$ cat config.mk
export PLATFORM = asap7
export DESIGN_NAME = decoder_n_scan
export DESIGN_NICKNAME = d
export VERILOG_FILES = /design/src/rtl/decoder_n_scan.sv
export SDC_FILE = /design/constraint.sdc
export NUM_CORES = 1
export LEC_CHECK = 0
export BUFFER_PORTS_ARGS = -buffer_cell BUFx3_ASAP7_75t_R
export CORE_MARGIN = 2
export CORE_UTILIZATION = 45
export CORNER = BC
export CTS_CLUSTER_DIAMETER = 8
export DETAILED_ROUTE_END_ITERATION = 16
export MAX_ROUTING_LAYER = M5
export PLACE_DENSITY_LB_ADDON = 0.25
export SLEW_MARGIN = 20
export SYNTH_ARGS = -nofsm -noshare
export SYNTH_HDL_FRONTEND = slang
export SYNTH_SLANG_ARGS = --single-unit
$ cat constraint.sdc
# times in ps, capacitances in fF
create_clock -name clk -period 150 [get_ports clk]
set_input_delay 22.5 -clock clk [delete_from_list [all_inputs] [get_ports clk]]
set_output_delay 22.5 -clock clk [all_outputs]
set_load 0.5 [all_outputs]
$ cat src/rtl/decoder_n_scan.sv
// rtl/decoder_n_scan.sv - N-to-2**N registered decoder with direct and auto-scanning modes
module decoder_n_scan #(
  parameter int N        = 2,
  parameter int SCAN_DIV = 4
) (
  input  logic              clk,
  input  logic              reset,
  input  logic              enable,
  input  logic              mode,
  input  logic              load,
  input  logic [N-1:0]      Input,
  output logic [2**N-1:0]   Output,
  output logic [N-1:0]      index,
  output logic              wrap
);

  localparam int W  = 2**N;
  localparam int PW = (SCAN_DIV > 1) ? $clog2(SCAN_DIV) : 1;

  localparam logic [PW-1:0] P_LAST   = PW'(SCAN_DIV - 1);
  localparam logic [PW-1:0] P_ONE    = PW'(1);
  localparam logic [N-1:0]  IDX_ONE  = N'(1);
  localparam logic [N-1:0]  IDX_LAST = N'(W - 1);
  localparam logic [W-1:0]  OH_ONE   = W'(1);

  localparam logic [1:0] IDLE   = 2'd0;
  localparam logic [1:0] DIRECT = 2'd1;
  localparam logic [1:0] SCAN   = 2'd2;

  logic [1:0]    state;
  logic [1:0]    next_state;
  logic [PW-1:0] presc;
  logic [PW-1:0] presc_eff;
  logic          step;
  logic [N-1:0]  next_index;

  always_comb begin
    next_state = IDLE;
    if (enable) begin
      next_state = mode ? SCAN : DIRECT;
    end
  end

  // Entering SCAN counts the entry cycle as prescaler 0, so the first step lands SCAN_DIV edges later.
  always_comb begin
    presc_eff = (state == SCAN) ? presc : '0;
    step      = (next_state == SCAN) && !load && (presc_eff == P_LAST);
  end

  always_comb begin
    next_index = index;
    case (next_state)
      DIRECT: next_index = Input;
      SCAN: begin
        if (load) begin
          next_index = Input;
        end else if (step) begin
          next_index = index + IDX_ONE;
        end
      end
      default: next_index = index;
    endcase
  end

  always_ff @(posedge clk or posedge reset) begin
    if (reset) begin
      state  <= IDLE;
      index  <= '0;
      presc  <= '0;
      Output <= '0;
      wrap   <= 1'b0;
    end else begin
      state <= next_state;
      index <= next_index;
      case (next_state)
        DIRECT: begin
          Output <= OH_ONE << Input;
          presc  <= '0;
          wrap   <= 1'b0;
        end
        SCAN: begin
          Output <= OH_ONE << next_index;
          wrap   <= step && (index == IDX_LAST);
          presc  <= (load || step) ? '0 : presc_eff + P_ONE;
        end
        default: begin
          Output <= '0;
          wrap   <= 1'b0;
        end
      endcase
    end
  end

endmodule

==> flow_summary.json <==
{
  "placed_cell_area_um2": 10.7,
  "dp.final_hpwl_um": 133,
  "worst-setup-path-type": "register to register",
  "hp-class": "input port to asynchronous set/reset pin",
  "clock-sinks": 11,
  "synth_area_um2": 7.99,
  "dp_slack_ps": -5.28,
  "portBuffers": 13,
  "drive_gt1_frac": 0.382,
  "final_common_cell": "BUFx3",
  "cts_buffers": 3,
  "place_inst": 113,
  "violations": "negative setup slack",
  "status": "finished, violations left",
  "clk_pin_slew_worst_paths_ps": 15,
  "worst-path-max-fanout": 3,
  "synthCells": 57,
  "path_buf_inv": 0,
  "wl_m4_um": 16,
  "fp.dieW_um": 8.21,
  "area_growth_syn_to_layout_pct": 39.6,
  "cp-start-kind": "register",
  "drtPass1Iterations": 2,
  "setup_viol_count_final": 6,
  "start_util": 0.474,
  "drc": 0,
  "avgViaCountPerCell": 4.77,
  "grt_max_degree": 12,
  "cts_tree": "built",
  "cpPeakStageDelay_ps": 47,
  "wl_m2_um": 53,
  "totalNegativeSetupSlack_ps": -15.7,
  "ctsResizeCount": 0,
  "cp_top_family": "simple AND/OR/NAND/NOR gates",
  "cts_root_buf": "BUFx2",
  "chipHeight_um": 8.21,
  "drt_wl_total_um": 155,
  "synth_warnings": 1,
  "power.total_mw": 0.232,
  "final_util": 0.662,
  "syn_area_per_cell_um2": 0.140,
  "final_area_um2": 11.2,
  "coreArea_um2": 16.8,
  "yosysSeqAreaShare": 0.522,
  "insertion_delay_ps": 29,
  "grt-ovfl-total": 0,
  "leakage_nw": 5.37,
  "min_period_ps": 155,
  "nets": 97,
  "grt_usage": 0.0403,
  "worstMarginPinSlew_ps": 65.7,
  "final-hold-violation-count": 0,
  "setup_slack_ps": -5.18,
  "htreeDepth": 1,
  "ys_seq_elements": 11,
  "cts_buffer_depth": 2,
  "grt_pass1_wl_um": 260,
  "ios": 14,
  "power-per-cell-area_nw_per_um2": 20800,
  "num_rows": 15,
  "yosysUniqueCellTypes": 21,
  "fin_worst_skew_ps": 1.64,
  "antenna_left": 0,
  "final_cell_mix": "BUFx3 (17), INVx1 (13), DFFASRHQNx1 (11), TIEHIx1 (11)",
  "end_kind": "register",
  "cp.arrival_ps": 172,
  "max_freq_mhz": 6440,
  "cap_violations": 0,
  "wl_m3_um": 77,
  "stdcell_count": 119,
  "cp_cell_sequence": "OR5x1, XNOR2x1, AOI21x1, AND3x1",
  "required_ps": 166,
  "routabilityCongestion": 0.556,
  "die_area_um2": 67.5,
  "grt_pass1_vias": 577,
  "drv_slew": 0,
  "crit_slowest_cell": "DFFASRHQNx1",
  "period_share": 1.03,
  "rsz0062_at_grt": "true",
  "fin_hold_ws_ps": 4.43,
  "wl_per_cell_um": 1.30,
  "slew_headroom": 0.795,
  "irDropWorstVdd_mv": 5.09,
  "drt_iter0_drc": 19,
  "diodes": 0,
  "via_count": 568
}
-- cell families after synthesis --
family,share of synthesized area
flip-flops,0.522
AO/OA/AOI/OAI,0.142
buffers and inverters,0.0785
AND/OR/NAND/NOR,0.210
other,0.00547
XOR/XNOR,0.0420
-- cell usage after synthesis, drive strengths merged --
cell,number,area (µm²)
INV,14,0.627
OR3,3,0.306
OR2,1,0.0875
AND3,3,0.262
NOR2,2,0.175
AO21,5,0.452
OR5,1,0.117
OA21,1,0.102
NAND2,2,0.175
DFFASRHQN,11,4.17
AND2,5,0.437
TIEHI,1,0.0437
XNOR2,2,0.335
AOI21,2,0.233
AO32,1,0.117
OR4,1,0.117
OAI21,2,0.233
-- what timing repair did --
action / CTS / global route
pin swaps: 3 / 2
setup endpoints to repair: 6 / 6
setup buffers: 1 / 0
hold endpoints to repair: 1 / 0
hold buffers: 1 / 0
-- final timing paths --
check                      depth (start not counted)  slack [ps]  startpoint        end
setup / recovery                                   4          -5    presc[0]  Output[0]
hold / removal                                     2           4       reset   index[0]
setup reg to reg                                   4          -5    presc[0]  Output[0]
hold reg to reg                                    2          49    index[1]       wrap
max in group asynchronous                          2         134       reset   presc[1]
min in group clk                                   3          10        mode   state[0]
-- flip-flops by register name, indices dropped and copies added, names as in the netlist --
| signal | flops |
|---|---|
| state | 2 |
| index | 2 |
| Output | 4 |
| presc | 2 |
| wrap | 1 |
-- per-layer routing --
metal,global-route usage,up-vias,part of all wire
M7,-,-,0
M6,-,0,0
M5,0.0184,0,0.045
M4,0.0151,8,0.10
M3,0.0610,29,0.50
M2,0.0574,300,0.34
M1,-,231,-
-- layout make-up --
class                           instances  area (µm²)
Tap cell                               30       0.875
Tie cell                               11       0.481
Multi-Input combinational cell         31        3.15
Inverter                               14       0.627
Clock buffer                            4       0.292
Sequential cell                        11        4.17
Fill cell                             107        5.69
Timing Repair Buffer                   18        1.56
-- where the power goes --
part / total (mW) / switching, mW / internal, mW
clock network: 0.0723 / 0.0369 / 0.0354
registers: 0.0936 / 0.00593 / 0.0877
logic: 0.0659 / 0.0310 / 0.0349
-- worst reg2reg max path: cells and delay by family (launching register included) --
kind / cells / stage delay [ps]
AOI/OAI and AO/OA: 1 / 13
xor gates and xnor gates: 1 / 23
DFF: 1 / 47
and+or+nand+nor: 2 / 60
No activity file was read; power rests on OpenSTA's default activity.
